This design was run with a modified .lib file in place of the original IHP SG13G2 PDK's. Gate delays, capacitances and power were changed (see the excerpt below), so these are not the results of the original IHP SG13G2. The PDK's .lef, .gds and wire RC files are unchanged.

==> config.mk <==
export PLATFORM = ihp-sg13g2
export DESIGN_NAME = imm_gen_pipe
export DESIGN_NICKNAME = d
export VERILOG_FILES = /design/src/rtl/nes_imm_pkg.sv /design/src/rtl/imm_pipe_slice.sv /design/src/rtl/imm_gen_pipe.sv
export SDC_FILE = /design/constraint.sdc
export NUM_CORES = 1
export LEC_CHECK = 0
export ABC_AREA = 1
export BUFFER_PORTS_ARGS = -buffer_cell sg13g2_buf_2
export CAP_MARGIN = 20
export CORE_UTILIZATION = 40
export DETAILED_ROUTE_END_ITERATION = 6
export GPL_ROUTABILITY_DRIVEN = 0
export GPL_TIMING_DRIVEN = 0
export HOLD_SLACK_MARGIN = 0.03
export LIB_FILES = /design/modified/sg13g2_stdcell_typ_1p20V_25C.lib
export SETUP_SLACK_MARGIN = 0.2
export SYNTH_ARGS = -nofsm -noshare
export SYNTH_HDL_FRONTEND = slang
export SYNTH_SLANG_ARGS = --single-unit
==> constraint.sdc <==
create_clock -name CLK -period 1.1 [get_ports CLK]
set_input_delay 0.22 -clock CLK [delete_from_list [all_inputs] [get_ports CLK]]
set_output_delay 0.22 -clock CLK [all_outputs]
set_load 0.02 [all_outputs]
==> src/rtl/nes_imm_pkg.sv <==
// Shared types for the immediate generator: mode encoding, halfword shift
// granularity and a small helper that classifies the move-wide modes.
package nes_imm_pkg;

  typedef enum logic [2:0] {
    IMM_I    = 3'd0,
    IMM_D    = 3'd1,
    IMM_CB   = 3'd2,
    IMM_B    = 3'd3,
    IMM_MOVZ = 3'd4,
    IMM_MOVN = 3'd5,
    IMM_MOVK = 3'd6,
    IMM_RSVD = 3'd7
  } imm_mode_t;

  // Move-wide immediates place a 16-bit chunk at a multiple of this offset.
  localparam int HW_SHIFT = 16;

  // True for the three move-wide modes that use the hw field.
  function automatic logic is_move(input imm_mode_t m);
    return (m == IMM_MOVZ) || (m == IMM_MOVN) || (m == IMM_MOVK);
  endfunction

endpackage

==> src/rtl/imm_pipe_slice.sv <==
// One elastic register slice: holds a single W-bit payload and loads a new
// one whenever it is empty or its current contents are leaving this cycle.
module imm_pipe_slice #(
  parameter int W = 8
) (
  input  logic         CLK,
  input  logic         resetl,
  input  logic         in_valid,
  output logic         in_ready,
  input  logic [W-1:0] in_data,
  output logic         out_valid,
  input  logic         out_ready,
  output logic [W-1:0] out_data
);

  logic         full_reg;
  logic [W-1:0] data_reg;

  // Ready passes straight through from downstream so a full slice that is
  // draining can refill in the same cycle without a bubble.
  assign in_ready  = !full_reg || out_ready;
  assign out_valid = full_reg;
  assign out_data  = data_reg;

  // Occupancy and payload update; payload only captured on a real transfer.
  always_ff @(posedge CLK or negedge resetl) begin
    if (!resetl) begin
      full_reg <= 1'b0;
      data_reg <= '0;
    end else if (in_ready) begin
      full_reg <= in_valid;
      if (in_valid) begin
        data_reg <= in_data;
      end
    end
  end

endmodule

==> src/rtl/imm_gen_pipe.sv <==
// Two-stage immediate generator. Stage 1 extracts and extends the raw field
// and flags illegal requests; stage 2 applies the halfword shift, inversion
// or merge and produces the final value. The error counter lives here.
module imm_gen_pipe
  import nes_imm_pkg::*;
#(
  parameter int DATA_W = 64,
  parameter int ERR_W  = 8
) (
  input  logic              CLK,
  input  logic              resetl,
  input  logic              in_valid,
  output logic              in_ready,
  input  logic [25:0]       instr,
  input  imm_mode_t         mode,
  input  logic [DATA_W-1:0] old_val,
  output logic              out_valid,
  input  logic              out_ready,
  output logic [DATA_W-1:0] imm_out,
  output logic              illegal,
  output logic [ERR_W-1:0]  err_cnt
);

  // Stage-1 payload: {illegal, mode, hw, old_val, field}
  localparam int S1_W = 2 * DATA_W + 6;
  localparam int S2_W = DATA_W + 1;

  logic              run_reg;
  logic [ERR_W-1:0]  err_cnt_reg;

  logic [1:0]        hw;
  logic [DATA_W-1:0] field_next;
  logic              illegal_next;

  logic              s1_in_valid, s1_in_ready, s1_out_valid, s2_in_ready;
  logic [S1_W-1:0]   s1_in_data, s1_out_data;

  logic [DATA_W-1:0] s1_field, s1_old;
  logic [1:0]        s1_hw;
  logic [2:0]        s1_mode;
  logic              s1_illegal;

  logic [5:0]        shamt;
  logic [DATA_W-1:0] shifted, lane_mask, result_next;
  logic [S2_W-1:0]   s2_out_data;

  // Holds the input side closed until the first clock after reset release.
  always_ff @(posedge CLK or negedge resetl) begin
    if (!resetl) begin
      run_reg <= 1'b0;
    end else begin
      run_reg <= 1'b1;
    end
  end

  assign in_ready    = run_reg && s1_in_ready;
  assign s1_in_valid = run_reg && in_valid;
  assign hw          = instr[22:21];

  // Field extraction and sign/zero extension to the output width.
  always_comb begin
    field_next   = '0;
    illegal_next = 1'b0;
    case (mode)
      IMM_I:   field_next = {{(DATA_W-12){instr[21]}}, instr[21:10]};
      IMM_D:   field_next = {{(DATA_W-9){instr[20]}}, instr[20:12]};
      IMM_CB:  field_next = {{(DATA_W-21){instr[23]}}, instr[23:5], 2'b00};
      IMM_B:   field_next = {{(DATA_W-28){instr[25]}}, instr[25:0], 2'b00};
      IMM_MOVZ, IMM_MOVN, IMM_MOVK:
               field_next = {{(DATA_W-16){1'b0}}, instr[20:5]};
      default: illegal_next = 1'b1;
    endcase
    // A 32-bit result only has halfwords 0 and 1.
    if ((DATA_W == 32) && is_move(mode) && hw[1]) begin
      illegal_next = 1'b1;
    end
  end

  assign s1_in_data = {illegal_next, mode, hw, old_val, field_next};

  imm_pipe_slice #(.W(S1_W)) u_s1 (
    .CLK       (CLK),
    .resetl    (resetl),
    .in_valid  (s1_in_valid),
    .in_ready  (s1_in_ready),
    .in_data   (s1_in_data),
    .out_valid (s1_out_valid),
    .out_ready (s2_in_ready),
    .out_data  (s1_out_data)
  );

  assign s1_field   = s1_out_data[DATA_W-1:0];
  assign s1_old     = s1_out_data[2*DATA_W-1:DATA_W];
  assign s1_hw      = s1_out_data[2*DATA_W+1:2*DATA_W];
  assign s1_mode    = s1_out_data[2*DATA_W+4:2*DATA_W+2];
  assign s1_illegal = s1_out_data[2*DATA_W+5];

  assign shamt     = 6'(s1_hw) * 6'(HW_SHIFT);
  assign shifted   = s1_field << shamt;
  assign lane_mask = {{(DATA_W-16){1'b0}}, 16'hFFFF} << shamt;

  // Halfword placement, inversion or merge; illegal requests force zero.
  always_comb begin
    result_next = s1_field;
    case (imm_mode_t'(s1_mode))
      IMM_MOVZ: result_next = shifted;
      IMM_MOVN: result_next = ~shifted;
      IMM_MOVK: result_next = (s1_old & ~lane_mask) | shifted;
      default:  result_next = s1_field;
    endcase
    if (s1_illegal) begin
      result_next = '0;
    end
  end

  imm_pipe_slice #(.W(S2_W)) u_s2 (
    .CLK       (CLK),
    .resetl    (resetl),
    .in_valid  (s1_out_valid),
    .in_ready  (s2_in_ready),
    .in_data   ({s1_illegal, result_next}),
    .out_valid (out_valid),
    .out_ready (out_ready),
    .out_data  (s2_out_data)
  );

  assign imm_out = s2_out_data[DATA_W-1:0];
  assign illegal = s2_out_data[DATA_W];
  assign err_cnt = err_cnt_reg;

  // Count illegal results as they leave, sticking at all-ones.
  always_ff @(posedge CLK or negedge resetl) begin
    if (!resetl) begin
      err_cnt_reg <= '0;
    end else if (out_valid && out_ready && illegal && (err_cnt_reg != '1)) begin
      err_cnt_reg <= err_cnt_reg + 1'b1;
    end
  end

endmodule

==> ihp-sg13g2_excerpts/config.mk <==
# Some lines of ihp-sg13g2/config.mk
# The design's config.mk overrides what is set with ?=.
export DONT_USE_CELLS += \
sg13g2_lgcp_1 \
sg13g2_sighold \
sg13g2_slgcp_1 \
sg13g2_dfrbp_2
export CORE_MARGIN ?= 17.5
export PLACE_DENSITY ?= 0.65
export MIN_ROUTING_LAYER    ?= Metal2
export MAX_ROUTING_LAYER    ?= Metal5
==> ihp-sg13g2_excerpts/tech.lef <==
# Some lines of ihp-sg13g2/lef/sg13g2_tech.lef
LAYER Metal2
  TYPE ROUTING ;
  DIRECTION VERTICAL ;
  PITCH 0.48 ;
  WIDTH 0.20 ;
END Metal2
LAYER Metal3
  TYPE ROUTING ;
  DIRECTION HORIZONTAL ;
  PITCH 0.42 ;
  WIDTH 0.20 ;
END Metal3
LAYER Metal4
  TYPE ROUTING ;
  DIRECTION VERTICAL ;
  PITCH 0.48 ;
  WIDTH 0.20 ;
END Metal4
LAYER Metal5
  TYPE ROUTING ;
  DIRECTION HORIZONTAL ;
  PITCH 0.42 ;
  WIDTH 0.20 ;
END Metal5
# Some lines of ihp-sg13g2/lef/sg13g2_stdcell.lef
SITE CoreSite
  CLASS CORE ;
  SIZE 0.48 BY 3.78 ;
END CoreSite
==> ihp-sg13g2_excerpts/setRC.tcl <==
# Some lines of ihp-sg13g2/setRC.tcl
# Resistance in kohm and capacitance in pF, per um of wire. Final timing uses extracted values instead.
set_layer_rc -layer Metal2 -resistance 2.53519E-03 -capacitance 1.69121E-04
set_layer_rc -layer Metal3 -resistance 1.54329E-03 -capacitance 1.82832E-04
set_layer_rc -layer Metal4 -resistance 6.31424E-04 -capacitance 1.66454E-04
set_layer_rc -layer Metal5 -resistance 6.84051E-04 -capacitance 8.57431E-05
set_wire_rc -signal -resistance 2.07259E-03 -capacitance 1.73072E-04
set_wire_rc -clock -resistance 2.48603E-03 -capacitance 1.44812E-04
==> ihp-sg13g2_excerpts/modified/cells.lib <==
/* modified .lib: these are not the original PDK's values */
/* Excerpt of the modified library that the flow read. It holds, for a selection of cell families,
   the type with the most instances after synthesis of run 1. Some cells of the worst setup path
   after synthesis of run 1 are included. Delay tables are given for some arcs of that path, cut to
   the rows and columns near its slews and loads. Of an arc's conditions, only those that set its
   delay on the path are kept. Further tables are examples, with their first few index points only.
   Everything else is left out. */
/* /design/modified/sg13g2_stdcell_typ_1p20V_25C.lib (modified) */
library (sg13g2_stdcell_typ_1p20V_25C) {
  delay_model : table_lookup;
  capacitive_load_unit (1,pf);
  leakage_power_unit : "1pW";
  time_unit : "1ns";
  voltage_unit : "1V";
  nom_voltage : 1.2;
  power_lut_template (POWER_7x7ds1) {
    variable_1 : input_transition_time;
    variable_2 : total_output_net_capacitance;
  }
  lu_table_template (TIMING_DELAY_7x7ds1) {
    variable_1 : input_net_transition;
    variable_2 : total_output_net_capacitance;
  }
  power_lut_template (passive_POWER_7x1ds1) {
    variable_1 : input_transition_time;
  }
  cell (sg13g2_a21oi_1) {
    area : 9.072;
    cell_leakage_power : 182.018;
    pin (Y) {
      direction : "output";
      function : "!((A1*A2)+B1)";
      timing () {
        related_pin : "B1";
        timing_sense : negative_unate;
        timing_type : combinational;
        when : "(A1 * !A2)";
        cell_fall (TIMING_DELAY_7x7ds1) {
          index_1 ("0.0186, 0.0966, 0.174");
          index_2 ("0.001, 0.0234");
          values ( \
            "0.0186993, 0.0624566", \
            "0.0370007, 0.101239", \
            "0.0467396, 0.130216" \
          );
        }
      }
    }
    pin (A1) {
      direction : "input";
      capacitance : 0.00364684;
    }
    pin (A2) {
      direction : "input";
      capacitance : 0.00368988;
    }
    pin (B1) {
      direction : "input";
      capacitance : 0.00348273;
    }
  }
  cell (sg13g2_buf_2) {
    area : 9.072;
    cell_leakage_power : 239.639;
    pin (X) {
      direction : "output";
      function : "A";
    }
    pin (A) {
      direction : "input";
      capacitance : 0.00340504;
    }
  }
  cell (sg13g2_buf_4) {
    area : 14.5152;
    pin (X) {
      direction : "output";
      function : "A";
      timing () {
        related_pin : "A";
        timing_sense : positive_unate;
        timing_type : combinational;
        cell_fall (TIMING_DELAY_7x7ds1) {
          index_1 ("0.0186, 0.0966");
          index_2 ("0.001, 0.0936, 0.156");
          values ( \
            "0.0387157, 0.0785205, 0.100477", \
            "0.061904, 0.102334, 0.124387" \
          );
        }
      }
    }
    pin (A) {
      direction : "input";
      capacitance : 0.00481279;
    }
  }
  cell (sg13g2_dfrbpq_1) {
    area : 48.9888;
    cell_leakage_power : 969.98;
    pin (Q) {
      direction : "output";
      function : "IQ";
      timing () {
        related_pin : "CLK";
        timing_sense : non_unate;
        timing_type : rising_edge;
        cell_rise (TIMING_DELAY_7x7ds1) {
          index_1 ("0.0186, 0.0966, 0.174");
          index_2 ("0.001, 0.0234, 0.039");
          values ( \
            "0.0969134, 0.137365, 0.164221", \
            "0.120207, 0.161015, 0.187943", \
            "0.136122, 0.176855, 0.203776" \
          );
        }
      }
    }
    pin (CLK) {
      direction : "input";
      capacitance : 0.0026035;
      internal_power () {
        rise_power (passive_POWER_7x1ds1) {
          index_1 ("0.0186, 0.0966");
          values ( \
            "0.0121515, 0.0117266" \
          );
        }
      }
    }
    pin (D) {
      direction : "input";
      capacitance : 0.00133444;
    }
    pin (RESET_B) {
      direction : "input";
      capacitance : 0.00478146;
    }
    ff (IQ,IQN) {
      clear : "RESET_B'";
      clocked_on : "CLK";
      next_state : "D";
    }
  }
  cell (sg13g2_inv_1) {
    area : 5.4432;
    cell_leakage_power : 112.146;
    pin (Y) {
      direction : "output";
      function : "!(A)";
    }
    pin (A) {
      direction : "input";
      capacitance : 0.00318287;
    }
  }
  cell (sg13g2_inv_2) {
    area : 7.2576;
    pin (Y) {
      direction : "output";
      function : "!(A)";
      timing () {
        related_pin : "A";
        timing_sense : negative_unate;
        timing_type : combinational;
        cell_fall (TIMING_DELAY_7x7ds1) {
          index_1 ("0.0186, 0.0966");
          index_2 ("0.001, 0.0468");
          values ( \
            "0.0173028, 0.0716669", \
            "0.0342181, 0.117249" \
          );
        }
      }
    }
    pin (A) {
      direction : "input";
      capacitance : 0.00629912;
    }
  }
  cell (sg13g2_mux2_1) {
    area : 18.144;
    cell_leakage_power : 374.435;
    pin (X) {
      direction : "output";
      function : "(!S*A0)+(S*A1)";
      timing () {
        related_pin : "A0";
        timing_sense : positive_unate;
        timing_type : combinational;
        cell_rise (TIMING_DELAY_7x7ds1) {
          index_1 ("0.0186, 0.0966, 0.174");
          index_2 ("0.001, 0.0234, 0.039");
          values ( \
            "0.055989, 0.106037, 0.137495", \
            "0.081157, 0.13144, 0.162967", \
            "0.0982836, 0.1492, 0.180828" \
          );
        }
      }
    }
    pin (A0) {
      direction : "input";
      capacitance : 0.0030308;
    }
    pin (A1) {
      direction : "input";
      capacitance : 0.00314422;
    }
    pin (S) {
      direction : "input";
      capacitance : 0.00550484;
    }
  }
  cell (sg13g2_nand2_1) {
    area : 7.2576;
    cell_leakage_power : 121.868;
    pin (Y) {
      direction : "output";
      function : "!(A*B)";
      timing () {
        related_pin : "A";
        timing_sense : negative_unate;
        timing_type : combinational;
        cell_rise (TIMING_DELAY_7x7ds1) {
          index_1 ("0.0186, 0.0966");
          index_2 ("0.001, 0.0234");
          values ( \
            "0.0199918, 0.0764371", \
            "0.0384609, 0.113971" \
          );
        }
      }
    }
    pin (A) {
      direction : "input";
      capacitance : 0.00268391;
    }
    pin (B) {
      direction : "input";
      capacitance : 0.00276965;
    }
  }
  cell (sg13g2_nor2_1) {
    area : 7.2576;
    cell_leakage_power : 133.507;
    pin (Y) {
      direction : "output";
      function : "!(A+B)";
      timing () {
        related_pin : "B";
        timing_sense : negative_unate;
        timing_type : combinational;
        cell_rise (TIMING_DELAY_7x7ds1) {
          index_1 ("0.0186, 0.0966");
          index_2 ("0.001, 0.0234, 0.039");
          values ( \
            "0.0209118, 0.0990516, 0.152206", \
            "0.0344078, 0.119881, 0.173095" \
          );
        }
      }
      internal_power () {
        related_pin : "B";
        rise_power (POWER_7x7ds1) {
          index_1 ("0.0186, 0.0966");
          index_2 ("0.001, 0.0234, 0.039");
          values ( \
            "0.00261938, 0.0031093, 0.00311224", \
            "0.00252156, 0.00281228, 0.00285393" \
          );
        }
      }
    }
    pin (A) {
      direction : "input";
      capacitance : 0.00304068;
    }
    pin (B) {
      direction : "input";
      capacitance : 0.00291906;
    }
  }
  cell (sg13g2_o21ai_1) {
    area : 9.072;
    cell_leakage_power : 182.362;
    pin (Y) {
      direction : "output";
      function : "!((A1+A2)*B1)";
      timing () {
        related_pin : "A2";
        timing_sense : negative_unate;
        timing_type : combinational;
        cell_rise (TIMING_DELAY_7x7ds1) {
          index_1 ("0.0186, 0.0966, 0.174");
          index_2 ("0.001, 0.0234, 0.039");
          values ( \
            "0.0345054, 0.127655, 0.191004", \
            "0.0518595, 0.148675, 0.212232", \
            "0.0640398, 0.169209, 0.233025" \
          );
        }
      }
      internal_power () {
        related_pin : "B1";
        rise_power (POWER_7x7ds1) {
          index_1 ("0.0186, 0.0966, 0.174");
          index_2 ("0.001, 0.0234");
          values ( \
            "0.00333145, 0.00434171", \
            "0.00302975, 0.00387741", \
            "0.00332143, 0.00359285" \
          );
        }
      }
    }
    pin (A1) {
      direction : "input";
      capacitance : 0.00367499;
    }
    pin (A2) {
      direction : "input";
      capacitance : 0.00364125;
    }
    pin (B1) {
      direction : "input";
      capacitance : 0.0034985;
    }
  }
  cell (sg13g2_tiehi) {
    area : 7.2576;
    cell_leakage_power : 116.132;
    pin (L_HI) {
      direction : "output";
      function : "1";
    }
  }
  cell (sg13g2_xnor2_1) {
    area : 14.5152;
    cell_leakage_power : 481.074;
    pin (Y) {
      direction : "output";
      function : "!(A^B)";
      timing () {
        related_pin : "A";
        timing_sense : non_unate;
        timing_type : combinational;
        cell_rise (TIMING_DELAY_7x7ds1) {
          index_1 ("0.0186, 0.0966");
          index_2 ("0.001, 0.0234, 0.039");
          values ( \
            "0.042429, 0.145404, 0.215551", \
            "0.0639115, 0.170495, 0.240926" \
          );
        }
      }
    }
    pin (A) {
      direction : "input";
      capacitance : 0.00674615;
    }
    pin (B) {
      direction : "input";
      capacitance : 0.00610597;
    }
  }
}
The following results are with the modified .lib, not the original.
# Word-level counts from Yosys, hierarchy flattened
# Cells that the tools add are included.
# totals
regBits	210
in_bits	97
out_inout_bits	75
wordCells	41
# op_classes
n_addsub	1
n_eq_ne	10
shifts	2
muxes	4
bitwise	4
n_reduce_logical	14
# op_table
operator	count
$pmux W64 S5	1
$pmux W64 S3	1
$not A64 Y64	2
$and A64 B64 Y64	1
$mux W64	1
$or A64 B64 Y64	1
$shl A16 B6 Y64 const A	1
$shl A64 B6 Y64	1
$eq A3 B3 Y1 const B	6
$add A8 B1 Y8 const B	1
$ne A8 B8 Y1 const B	1
$reduce_or A7 Y1	1
$eq A3 B2 Y1 const B	2
$logic_and A1 B1 Y1	5
$reduce_and A2 Y1	2
$eq A3 B1 Y1 const B	1
$logic_not A3 Y1	1
$reduce_or A3 Y1	1
$logic_not A1 Y1	2
$logic_or A1 B1 Y1	2
$mux W1	1

# Longest topological paths before layout
# Gate-level depths: netlist of run 1.
# depth
depth_word	6
mapped_depth	10
mapped_depth_nobuf	9

# Modules after synthesis
# A second synthesis of run 1 with hierarchy kept.
# hier_totals
cells_unflattened	2045
hier_area_um2	25446.0
# modules_own_cells
module	instances	cells_each	area_per_inst_um2
imm_pipe_slice (u_s1)	1	722	11321.9
imm_gen_pipe	1	970	8234.6
imm_pipe_slice (u_s2)	1	353	5889.5

# Worst setup path after synthesis of run 1
# No wires, ideal clock.
# synth_path
path_type	in2reg
start	in mode[2]
end	reg u_s1.data_reg[23], in the netlist u_s1.out_data[23]
setup_ns	0.072
t_arrival_ns	0.620
t_required_ns	1.028
path_slack_ns	0.408
cell_stages	8
path_buffers	1
path_cell_list	inv_2 > nand3_1 > buf_4 > o21ai_1 > a21oi_1 > nor2_1 > inv_2 > nand2_1
# synth_via
elab_chain_cells	3
# synth_rtl
item	line_no	source
start: declaration	imm_gen_pipe.sv:15	input imm_mode_t mode,
$eq A3 B3 Y1	imm_gen_pipe.sv:64	case (mode)
$reduce_or A3 Y1	imm_gen_pipe.sv:64	
$pmux W64 S5 (*)	imm_gen_pipe.sv:64	
end signal: assignment	imm_pipe_slice.sv:33	data_reg <= in_data;
end: declaration	imm_pipe_slice.sv:17	logic [W-1:0] data_reg;
# Every way passes the cells marked *; elsewhere a longest branch is shown, timed or not.
# A chain may end at the register's enable or synchronous reset.

# Worst setup path after layout of run 1
# layout_path
start	reg u_s1.data_reg[128], in the netlist u_s1.out_data[128]
end	reg u_s2.data_reg[58], in the netlist u_s2.out_data[58]
# layout_via
elab_chain_cells	6
# layout_rtl
item	line_no	source
$shl A16 B6 Y64	imm_gen_pipe.sv:100	assign lane_mask = {{(DATA_W-16){1'b0}}, 16'hFFFF} << shamt;
$not A64 Y64	imm_gen_pipe.sv:108	IMM_MOVK: result_next = (s1_old & ~lane_mask) | shifted;
$and A64 B64 Y64	imm_gen_pipe.sv:108	
$or A64 B64 Y64	imm_gen_pipe.sv:108	
$pmux W64 S3 (*)	imm_gen_pipe.sv:105	case (imm_mode_t'(s1_mode))
$mux W64 (*)	imm_gen_pipe.sv:111	if (s1_illegal) begin
end signal: assignment	imm_pipe_slice.sv:33	
end: declaration	imm_pipe_slice.sv:17	
# Marked as above.

# The excerpt's cells in the synthesized netlist of run 1
# synth_cells_by_type
cell_type	count	total_area_um2
nor2_1	241	1749.1
nand2_1	200	1451.5
dfrbpq_1	174	8524.1
o21ai_1	164	1487.8
inv_1	88	479.0
a21oi_1	42	381.0
mux2_1	40	725.8
buf_2	40	362.9
inv_2	13	94.3
buf_4	7	101.6
xnor2_1	3	43.5
tiehi	1	7.3
other types (14)	259	2434.0
total	1272	17841.9

# Slew, load and delay along the worst setup path after synthesis of run 1
# No wires, ideal clock.
# synth_launch
path_type	in2reg
port_arrival_ns	0.2200
# synth_arcs
cell_type	arc	edge_in_out	input_slew_ns	fanout	load_cap_pF	arc_delay_ns	out_arrival_ns
inv_2	A->Y	fall->rise	0.0000	4	0.0116	0.0281	0.2481
nand3_1	B->Y	rise->fall	0.0276	1	0.0046	0.0689	0.3169
buf_4	A->X	fall->fall	0.0562	10	0.0296	0.0623	0.3792
o21ai_1	A2->Y	fall->rise	0.0237	2	0.0093	0.0703	0.4496
a21oi_1	B1->Y	rise->fall	0.0758	3	0.0102	0.0563	0.5058
nor2_1	B->Y	fall->rise	0.0692	1	0.0064	0.0497	0.5555
inv_2	A->Y	rise->fall	0.0468	5	0.0132	0.0407	0.5962
nand2_1	A->Y	fall->rise	0.0308	1	0.0013	0.0238	0.6200
# synth_path_end
t_arrival_ns	0.6200
t_required_ns	1.0282
path_slack_ns	0.4082

The following results are with the modified .lib, not the original.
==> results.txt, run 1 <==
The critical path is of the flop to flop type. The die covers 60600 sq um. The static leakage power came out at between 2000 and 3000 nW.

The flip-flop and latch count after synthesis came out at ~170. The initial antenna violation count is 0. The critical path starts at u_s1.out_data[128].

Buffers inserted during clock tree synthesis total 49. Setup violations remaining at the end of the flow were counted as 0. The maximum fanout along the worst path came out at 8. The worst hold path startpoint is old_val[46].

The maximum clock rate is around 1100 MHz. Detailed placement finished with a half-perimeter wire length of between 40000 and 50000 um. The vertical extent of the die came out at approximately 250 um. The number of hold violations in the final report is 0. Clock-pin slew was measured on the worst setup and hold paths at approximately 0.020 ns. Entering global routing, the biggest net connects 17 pins. The max capacitance violation total is 0. Cells with a size suffix above 1 make up a little over a fifth of the layout.

The number of placement rows is 55. The vias per cell is between 6 and 7. For this block, the routed nets add up to 50100 um of wire. The area growth from synthesis to layout is 23.3%. The number of tap cells added at floorplan is 0. After synthesis, the cell types taking the most area are sg13g2_dfrbpq_1, sg13g2_nor2_1, sg13g2_o21ai_1. The area inside the core boundary came out at between 40000 and 50000 sq um. The worst vdd rail ir drop came out at slightly above 30000 uV. The critical path required time came out at roughly 1.3 ns. On the critical path, the stage with the largest delay is an instance of sg13g2_nor3_1. Summed over all layers, the global routing overflow is 0.

The final standard cell utilization of the core is 50.2%. After detailed routing, the average wire length per cell comes to ~31 um. The longest clock path from root to sink contains 3 buffers.

The total via count in the routed design came out at between 10000 and 15000. The reg-to-reg startpoint is u_s1.out_data[128]. Traced cell by cell, the critical path runs through buf_4 > buf_2 > buf_2 > buf_2 > nor2_1 > nor3_1 > nor2_1 > o21ai_1 > nor3_1 > o21ai_1.

For this run, the leading register cell type out of synthesis is sg13g2_dfrbpq_1. The library cell used as clock root buffer is sg13g2_buf_8. The number of global-route vias before repair is 10100. The first-pass GRT wire length is around 74000 um.

For this design the ratio of total power to cell area is between 1000 and 1500 nW/um^2. The synthesized area divided by synthesized cell count came out at around 14 sq um. The tightest hold path in the finished design has a slack of a little over 0.08 ns. The ratio of final minimum period to clock period came out at between 80% and 90%.

The cell area after placement is between 20000 and 25000 sq um. The max-fanout violation count came out at 1. For this run, the number of Yosys warnings is 1.

The pre-antenna-repair detailed-routing pass consisted of 5 iterations. The die width is between 200 and 250 um. Sorting the synthesized cells by how often they occur yields sg13g2_nor2_1, sg13g2_nand2_1, sg13g2_dfrbpq_1. The delay of the slowest cell on the worst path came out at 0.17 ns.

The flow ran to the end, but the final reports show violations. The DRC marker count from the first detailed-route iteration came out at about 700. The synthesized area is approximately 18000 sq um. Clock skew on the completed layout was measured at roughly 0.018 ns. The initial utilization of the core area, before any placement, comes to about two fifths. Once layout is done, the placed cells without fillers occupy 22000 sq um. Yosys instantiated no cell more often than sg13g2_nor2_1. The repair_antennas step left the layout with diodes totalling 0. Setup repair after global routing left no endpoint under its margin. TritonCTS built the clock tree.

The critical path startpoint category is a flop. The class of the most critical hold timing path is input pin to flop. Data on the critical path arrives at its endpoint at 1.07 ns.

The setup TNS came out at 0 ns. The worst setup path is captured at a flop. The relative slew slack came out at 92.1%. The deepest level of the CTS H-tree is 5. The global routing usage summed across all routing layers came out at between 10% and 20%. The synthesized netlist net count is around 1400. The placement-stage worst setup slack came out at -0.0909 ns. The largest area contributor in the synthesized netlist is sg13g2_dfrbpq_1.

The final routed DRC violation total is 0. The max-slew violation count is 0. The register with the most flip-flops in the layout has 98 of them. At the pin with the least slew margin, the transition time is just under 0.2 ns.

The number of nets in the finished design is about 1700. The clock drives roughly 170 sinks. In this run the tool buffered the top-level ports with 171 buffer cells.

The number of different library cells in the post-synthesis netlist came out at 26. Among the stages of the critical path, the cell type that occurs most often is sg13g2_buf_2. The gate count after technology mapping is about 1300. The checks that failed: fanout limit. The portion of the post-synthesis area used by sequential elements is a little under half. The post-route minimum period is around 0.89 ns. The final antenna-violating net count is 0. The synthesized design devotes to its leading area cell type between 40% and 50% of total area. The I/O pin count is between 150 and 200.

The minimum setup slack in the final design came out at about 0.21 ns. The latest clock arrival within the worst-skew pair is approximately 0.25 ns.
==> through the flow <==
stage	std cells	power (W)
2_1_floorplan	1272	0.0159
3_3_place_gp	1443	0.0184
3_5_place_dp	1551	0.0188
4_1_cts	1616	0.0295
5_1_grt	1621	0.0305
6_report	1621	0.0295
==> cell type report <==
type / instances / area, sq um
Fill cell: 2629 / 21800
Sequential cell: 174 / 8530
Multi-Input combinational cell: 918 / 8080
Timing Repair Buffer: 286 / 2480
Clock buffer: 63 / 1610
Inverter: 107 / 653
Buffer: 72 / 648
Tie cell: 1 / 7.26
==> timing repair <==
| action | 4_1_cts | 5_1_grt |
|---|---|---|
| endpoints found under the setup margin | 116 | 76 |
| setup buffers | 2 | 5 |
| pin swaps | 0 | 3 |
| hold buffers | 0 | 0 |
| gates resized for setup | 22 | 30 |
==> per-layer routing <==
metal	vias to the layer above	GRT usage, %	routed length (um)
Metal5	-	0	43
Metal3	399	18.5	23900
Metal2	4663	25.1	23700
Metal4	6	0.144	2500
Metal1	4990	-	-
==> final timing paths <==
path / endpoint / slack, ns / cells after the start
worst min register to register: u_s2.out_data[55] / 0.18 / 2
worst min-delay path: u_s1.out_data[110] / 0.08 / 3
worst max-delay path: u_s2.out_data[58] / 0.21 / 10
min in group asynchronous: err_cnt[6] / 0.19 / 2
worst max register to register: u_s2.out_data[58] / 0.21 / 10
max in group asynchronous: u_s1.out_data[91] / 0.45 / 5
==> where the power goes <==
part / internal [W] / switching, W
logic: 0.00332 / 0.00339
clock network: 0.00828 / 0.00232
registers: 0.0116 / 0.000667
==> critical path: cells and delay by family (launching register included) <==
| kind | cells | cell delay [ns] |
|---|---|---|
| AOI/OAI and AO/OA | 2 | 0.09 |
| and+or+nand+nor | 4 | 0.28 |
| buffers and inverters | 4 | 0.29 |
| DFF | 1 | 0.16 |
==> cell usage in the layout, fill, tap and decap left out, types with 2 or more instances in the layout <==
cell type / Yosys / routed
sg13g2_mux2_1: 40 / 40
sg13g2_xnor2_1: 3 / 3
sg13g2_buf_2: 40 / 237
sg13g2_nand3_1: 14 / 14
sg13g2_a22oi_1: 25 / 25
sg13g2_buf_4: 7 / 14
sg13g2_buf_8: 0 / 33
sg13g2_o21ai_1: 164 / 164
sg13g2_nor4_1: 8 / 7
sg13g2_a21oi_1: 42 / 42
sg13g2_nor3_2: 3 / 10
sg13g2_buf_1: 25 / 121
sg13g2_buf_16: 0 / 16
sg13g2_nor2_1: 241 / 240
sg13g2_nand2_1: 200 / 200
sg13g2_nor2_2: 9 / 10
sg13g2_inv_4: 5 / 6
sg13g2_dfrbpq_2: 0 / 2
sg13g2_nor2b_1: 56 / 56
sg13g2_dfrbpq_1: 174 / 172
sg13g2_nand2_2: 3 / 3
sg13g2_inv_2: 13 / 14
sg13g2_inv_1: 88 / 86
sg13g2_nand2b_1: 2 / 2
sg13g2_nor3_1: 106 / 99
==> cell families (layout without fill, tap and decap cells) <==
logic type / after synthesis / count (layout) / share of synthesized area, %
compound gates: 233 / 233 / 12.1
xor+xnor: 3 / 3 / 0.244
buf+inv: 179 / 528 / 7.24
flops: 174 / 174 / 47.8
mux: 40 / 40 / 4.07
other cells: 1 / 1 / 0.0407
simple gates: 642 / 642 / 28.5
No activity file was read; power rests on OpenSTA's default activity.
==> inputs of run 2 (changes only) <==
ABC_AREA = 0   (was 1)
clock period = 0.8 ns   (was 1.1 ns; I/O delays follow)
The following results are with the modified .lib, not the original.
==> results.txt, run 2 <==
The flow ran to the end, but the final reports show violations. The final reports fail on fanout limit, setup timing. The deepest level of the CTS H-tree came out at 5 (unchanged).

Setup repair after global routing could not meet its margin everywhere. The worst hold margin is 0.0477 ns (-0.0331 ns). The starting density of the core is 40.7% (-0.069 points). The relative slew slack is 89.6% (-2.6 points).

The critical path startpoint category is a flop. The number of global-route vias before repair came out at 11300 (+12%). The placement-stage worst setup slack came to -0.544 ns (-0.454 ns).

By area, the combinational part of the netlist is dominated by compound AO/OA/AOI/OAI gates. The mux share of post-synthesis cell area is 9.53% (+5.5 points). The cell sitting at the root of the clock tree is a sg13g2_buf_8. The maximum number of pins on one net before global-route repair came out at 17 (unchanged).

The final clock skew is 0.0272 ns (+0.00934 ns). The number of warnings issued by yosys came to 1 (unchanged). The DRC marker count from the first detailed-route iteration is 924 (+29%). The number of sinks on the clock net is 174 (unchanged).

The number of nets in the finished design came to 1791 (+5.0%). The first-pass GRT wire length came to 87200 um (+18%). The class of the most critical hold timing path is input pin to flop. The maximum root-to-sink buffer count is 3 (unchanged). The vias per cell is 6.70 (+7.9%). Sorting the synthesized cells by how often they occur yields sg13g2_dfrbpq_1, sg13g2_o21ai_1, sg13g2_nand2_1. The I/O pin count is 172 (unchanged). The endpoint type of the worst setup path is a flop. The slowest stage of the critical path is the sg13g2_a221oi_1 cell. The largest area contributor in the synthesized netlist is sg13g2_dfrbpq_1. The number of instances in the placed design came out at 1413 (-8.9%). The slew at the pin with the worst max-slew slack came out at 0.262 ns (+0.0647 ns). The post-route minimum period is 0.961 ns (+0.0752 ns).

The critical path goes through buf_16 > buf_1 > and2_2 > buf_8 > buf_16 > buf_8 > mux2_1 > xnor2_1 > a221oi_1 > o21ai_1. The synthesized netlist net count came to 1219 (-11%). Relative to the synthesized area, the layout overhead comes to 55.7%. The number of buffer cells added on primary ports came out at 169 (-1.2%).

The share of the synthesized area in the top cell type is 44.7% (-3.1 points). The number of buffers inserted during clock tree synthesis came out at 49 (unchanged). The final routed DRC violation total came out at 0 (unchanged). The final antenna diode count is 0 (unchanged). The global routing usage summed across all routing layers came to 12.0% (+1.2 points).

The area inside the core boundary is 47000 sq um (+7.2%). The latest clock arrival within the worst-skew pair came out at 0.26 ns (about the same). The maximum clock rate came out at 1040 MHz (-7.8%).

The filler-free cell count of the finished design came out at 1706 (+5.2%). The minimum setup slack in the final design came out at -0.161 ns (-0.375 ns). The cell area power density came to 1660 nW/um^2 (+23%).

The number of filler cells placed in the layout came out at 2131 (-19%). The portion of the post-synthesis area used by sequential elements is 44.7% (-3.1 points). The synthesized area is 19100 sq um (+7.0%). The post-detailed-route wirelength per cell is 36.4 um (+18%). In the post-synthesis netlist, the biggest area contributors are sg13g2_dfrbpq_1, sg13g2_mux2_1, sg13g2_o21ai_1. The area used by sequential logic in the layout came to 8640 sq um (+1.3%). The total routed wirelength is 62100 um (+24%). The flip-flop count of the largest register, all copies and words added came out at 98 (unchanged). The die width came out at 253 um (+2.9%). The final antenna-violating net count came to 0 (unchanged). The number of tap cells added at floorplan is 0 (unchanged).

The number of hold violations in the final report was 0 (unchanged). TritonCTS built the clock tree. The max-fanout violation count is 1 (unchanged).

The flip-flop and latch count after synthesis came out at 174 (unchanged). The number of failing setup endpoints in the final timing report came out at 133 (+133). The gate count after technology mapping came out at 1122 (-12%). The fraction of layout cells with a size suffix above 1 is 39.2% (+18 points). The worst vdd rail ir drop is 44400 uV (+46%). The final global-route overflow total came out at 0 (unchanged).

The complex-gate fraction of the synthesized area is 20.3% (+8.1 points). The initial antenna violation count was 0 (unchanged). The most common cell in the synthesized netlist is sg13g2_dfrbpq_1.

The post-synthesis simple-gate area fraction is 13.2% (-15 points). The critical path required time came out at 0.97 ns (-0.31 ns). The total via count in the routed design came out at 11400 (+14%).

The number of different library cells in the post-synthesis netlist is 37 (+42%). The area used by multi-input combinational logic came to 9110 sq um (+13%). The total iterations of the first detailed-routing run is 5 (unchanged).

The floorplan die area came out at 64200 sq um (+6.0%). The leading cell type in the layout, fill and taps excluded is sg13g2_buf_2. The max capacitance violation total came out at 0 (unchanged). The number of placement rows came to 57 (+3.6%).

The static leakage power is 2620 nW (-7.5%). The ratio of final minimum period to clock period came out at 120% (+40 points). The max-slew violation count came to 0 (unchanged). The area share of xor/xnor cells in the synthesized design is 2.81% (+2.6 points). The maximum fanout along the worst path is 8 (unchanged). The synthesized area divided by synthesized cell count is 17.0 sq um (+21%). The arrival time of the worst setup path came out at 1.13 ns (+0.06 ns). The top cell types in the final layout, fill and taps aside, are sg13g2_buf_2, sg13g2_buf_1, sg13g2_buf_8. The delay of the slowest cell on the worst path is 0.17 ns (about the same).

The CTS clock-pin slew for the worst setup and hold paths is 0.02 ns (about the same). For this run, the leading register cell type out of synthesis is sg13g2_dfrbpq_1. The vertical extent of the die is 253 um (+2.9%).

The critical path is of the flop to flop type. The detailed placement HPWL is 44000 um (+7.8%).
run 2: cell count changes after synthesis, sizes merged, moves of 27 or more:
cell / delta
nor2: -221
nor3: -98
inv: -78
nand2: -64
mux2: +59
a21oi: +52
a221oi: +52
buf: +45
a22oi: +33
a21o: +32
o21ai: -32
nor2b: -28
and2: +27
run 2: logic make-up (layout without fill, tap and decap cells):
kind of cell | count (synthesis) | in the layout
DFF | 174 | 174
buffers and inverters | 146 | 730
other | 1 | 1
AOI/OAI and AO/OA | 370 | 370
muxes | 99 | 99
and+or+nand+nor | 295 | 295
xor gates and xnor gates | 37 | 37
run 2: area by class of cell:
type / instances / share of cell area (%)
tie: 1 / 0.0244
clock buffer: 63 / 5.40
sequential: 174 / 29.1
timing repair buffer: 521 / 26.7
inverter: 29 / 0.549
multi-input combinational: 801 / 30.6
buffer: 117 / 7.58
run 2: timing repair:
| action | CTS | global route |
|---|---|---|
| resized for setup | 381 | 128 |
| setup buffers | 123 | 51 |
| setup endpoints to repair | 244 | 237 |
| pin swaps | 107 | 76 |
| hold buffers | 49 | 7 |
| hold endpoints to repair | 49 | 8 |
run 2: routing by layer:
layer	up-vias	wire, um	share of wire [%]	GRT usage (%)
Metal2	5424	29700	48	28.3
Metal4	26	4550	7.3	0.884
Metal5	-	292	0.47	0.0803
Metal3	674	27600	44	19.7
Metal1	5302	-	-	-
run 2: worst max-delay path: cells and delay by family (launching register included):
kind	cells	cell delay, ns
xor gates and xnor gates	1	0.07
AOI/OAI and AO/OA	2	0.23
muxes	1	0.11
buffers and inverters	5	0.24
DFF	1	0.13
and+or+nand+nor	1	0.09
run 2: final timing paths:
kind / startpoint / to / slack (ns) / depth (start not counted)
setup / recovery: u_s1.out_data[128] / u_s2.out_data[61] / -0.16 / 10
hold / removal: old_val[15] / u_s1.out_data[79] / 0.05 / 2
setup reg to reg: u_s1.out_data[128] / u_s2.out_data[61] / -0.16 / 10
hold reg to reg: u_s2.out_data[27] / u_s2.out_data[27] / 0.18 / 2
max in group asynchronous: resetl / u_s2.out_data[46] / 0.23 / 6
min in group asynchronous: resetl / u_s1.out_data[83] / 0.22 / 3
run 2: per-stage QoR:
stage / total power (W) / utilization [%] / TNS, ns / instance area (sq um)
3_3_place_gp: 0.0270 / 44.8 / -127.60 / 21000
2_1_floorplan: 0.0236 / - / 0 / 19500
3_5_place_dp: 0.0276 / 46.7 / -47.44 / 21900
4_1_cts: 0.0470 / 59.9 / -2.92 / 28100
6_report: 0.0492 / 63.3 / -7.57 / 29700
5_1_grt: 0.0505 / 63.3 / -22.16 / 29700
run 2: power breakdown:
part / internal [W] / switching [W]
clock network: 0.0114 / 0.00323
logic: 0.0116 / 0.00562
registers: 0.0161 / 0.00128
==> inputs of run 3 (changes only) <==
SETUP_SLACK_MARGIN = 0.3   (was 0.2)
The following results are with the modified .lib, not the original.
==> results.txt, run 3 (same netlist as run 2, synthesis figures left out) <==
Compared with the post-synthesis result, the final layout area differs by 59.9%. Setup repair after global routing could not meet its margin everywhere. The hold-critical path depth came out at 2 (unchanged). The worst hold margin is 0.0547 ns (+0.00702 ns). The floorplan die area is 64200 sq um (unchanged). The final global-route overflow total came to 0 (unchanged).

The number of hold violations in the final report is 0 (unchanged). The first-pass GRT wire length is 85300 um (-2.1%). The number of instances in the placed design came out at 1411 (-0.14%).

The final reports fail on fanout limit, setup timing. The slew at the pin with the worst max-slew slack is 0.239 ns (-0.0230 ns). The flip-flop count of the largest register, all copies and words added is 98 (unchanged). The max-fanout violation count is 1 (unchanged). The critical path required time is 0.97 ns (about the same).

The maximum fanout along the worst path came out at 5 (-3). The maximum number of pins on one net before global-route repair is 17 (unchanged). The detailed placement HPWL is 43400 um (-1.4%).

The number of sinks on the clock net is 174 (unchanged). The library cell used most frequently in the layout, excluding fill and tap cells, is sg13g2_buf_8. The relative slew slack came out at 90.5% (+0.92 points). The minimum setup slack in the final design is -0.135 ns (+0.0261 ns). The CTS clock-pin slew for the worst setup and hold paths is 0.02 ns (about the same). The min-delay analysis places its worst path in the category input pin to flop. The worst setup path is captured at a flop. The global routing usage summed across all routing layers is 11.8% (-0.20 points). The final antenna diode count came out at 0 (unchanged). The number of placement rows is 57 (unchanged). The deepest level of the CTS H-tree is 5 (unchanged).

The worst hold path startpoint is old_val[5]. The die width came out at 253 um (unchanged). The number of cell instances on the worst register-to-register path came out at 9 (-1). The total iterations of the first detailed-routing run is 6 (+1).

The fraction of layout cells with a size suffix above 1 came out at 39.4% (+0.22 points). The final antenna-violating net count was 0 (unchanged). The area inside the core boundary came out at 47000 sq um (unchanged). In the layout the commonest cells are sg13g2_buf_8, sg13g2_buf_2, sg13g2_buf_1.

The arrival time of the worst setup path is 1.11 ns (-0.02 ns). The cell area power density is 1670 nW/um^2 (+0.77%). The latest clock arrival within the worst-skew pair is 0.25 ns (about the same).

The number of global-route vias before repair is 11000 (-2.5%). The critical path is of the flop to flop type. The maximum root-to-sink buffer count is 3 (unchanged).

The max-slew violation count came out at 0 (unchanged). The flow ran to the end, but the final reports show violations. The vias per cell came out at 6.65 (-0.68%). The final clock skew is 0.0157 ns (-0.0115 ns). The slack of the worst reg-to-reg path came out at -0.13 ns (+0.03 ns). The I/O pin count is 172 (unchanged).

The number of buffers inserted during clock tree synthesis came out at 49 (unchanged). The number of tap cells added at floorplan is 0 (unchanged). The vertical extent of the die was 253 um (unchanged).

The worst vdd rail ir drop is 65500 uV (+48%). The number of filler cells placed in the layout is 2091 (-1.9%). The post-detailed-route wirelength per cell came to 36.6 um (+0.62%). TritonCTS built the clock tree. The worst register-to-register path ends at u_s2.out_data[20]. The filler-free cell count of the finished design came to 1717 (+0.64%). The total routed wirelength came out at 62900 um (+1.3%). The reg-to-reg startpoint is u_s1.out_data[128]. The total via count in the routed design was 11400 (-0.035%). The maximum clock rate came out at 1070 MHz (+2.8%).

The static leakage power came out at 2550 nW (-2.6%). The critical path startpoint category is a flop. The number of nets in the finished design came out at 1802 (+0.61%).

The final routed DRC violation total came to 0 (unchanged). The DRC marker count from the first detailed-route iteration is 869 (-6.0%). The initial antenna violation count is 0 (unchanged). The starting density of the core came out at 40.7% (unchanged). The library cell used as clock root buffer is sg13g2_buf_8.

The placement-stage worst setup slack came out at -0.637 ns (-0.0921 ns). The ratio of final minimum period to clock period came out at 117% (-3.3 points). The post-route minimum period is 0.935 ns (-0.0261 ns). The number of failing setup endpoints in the final timing report was 132 (-0.75%). The number of buffer cells added on primary ports came out at 169 (unchanged). The path with the worst hold slack has its endpoint at u_s1.out_data[69]. The max capacitance violation total came out at 0 (unchanged).
-- run 3: cell types whose count changed in the layout (fill, tap and decap cells not counted), sizes merged --
cell,previous run,this run
buf,645,650
dlygate4sd3,56,62
-- run 3: final cells by class --
type                       instances  area [sq um]  share of cell area [%]
buffer                           117          2480                    8.11
multi-input combinational        801          9080                    29.7
inverter                          29           187                   0.612
timing repair buffer             532          8510                    27.9
clock buffer                      63          1610                    5.26
tie                                1          7.26                  0.0238
sequential                       174          8660                    28.4
-- run 3: what timing repair did --
action / 4_1_cts / 5_1_grt
hold endpoints to repair: 56 / 6
setup buffers: 76 / 105
pin swaps: 123 / 119
resized for setup: 331 / 235
hold buffers: 56 / 6
setup endpoints to repair: 293 / 321
-- run 3: power breakdown --
group | internal (W) | switching (W) | total, W
clock network | 0.0114 | 0.00325 | 0.0146
logic | 0.0131 | 0.00581 | 0.0189
registers | 0.0161 | 0.00134 | 0.0174
total | 0.0405 | 0.0104 | 0.0509
-- run 3: layer usage --
metal / up-vias / part of all wire (%) / global-route usage, % / wire length (um)
Metal1: 5313 / - / - / -
Metal4: 17 / 7.9 / 0.675 / 4950
Metal3: 663 / 44 / 19.5 / 27600
Metal2: 5429 / 48 / 28.0 / 30000
Metal5: - / 0.49 / 0.0321 / 307
-- run 3: metrics by stage --
step / utilization, % / TNS [ns] / total power, W / cell area (sq um)
detailed placement: 46.9 / -54.03 / 0.0278 / 22000
global placement: 45.1 / -136.24 / 0.0272 / 21200
CTS: 59.0 / -3.21 / 0.0457 / 27700
finish: 65.0 / -5.75 / 0.0509 / 30500
global route: 65.0 / -11.72 / 0.0522 / 30500
floorplan: - / 0 / 0.0237 / 19600
-- run 3: worst max-delay path, stage by stage, from the launching register on --
cell	delay, ns
sg13g2_dfrbpq_2	0.12
sg13g2_buf_16	0.05
sg13g2_buf_16	0.04
sg13g2_buf_16	0.04
sg13g2_buf_16	0.05
sg13g2_mux2_2	0.11
sg13g2_nand2_2	0.05
sg13g2_xnor2_1	0.08
sg13g2_a221oi_1	0.22
sg13g2_a22oi_1	0.10
-- run 3: worst max-delay path by stage --
stage	slack, ns	startpoint	depth (start not counted)	endpoint
6_report	-0.13	u_s1.out_data[128]	9	u_s2.out_data[20]
5_1_grt	-0.15	u_s1.out_data[129]	11	u_s2.out_data[3]
2_1_floorplan	0.06	out_ready	7	u_s1.out_data[132]
3_3_place_gp	-0.76	resetl	1	u_s1.out_data[93]
4_1_cts	-0.08	u_s1.out_data[129]	9	u_s2.out_data[61]
3_5_place_dp	-0.64	out_ready	10	u_s1.out_data[114]
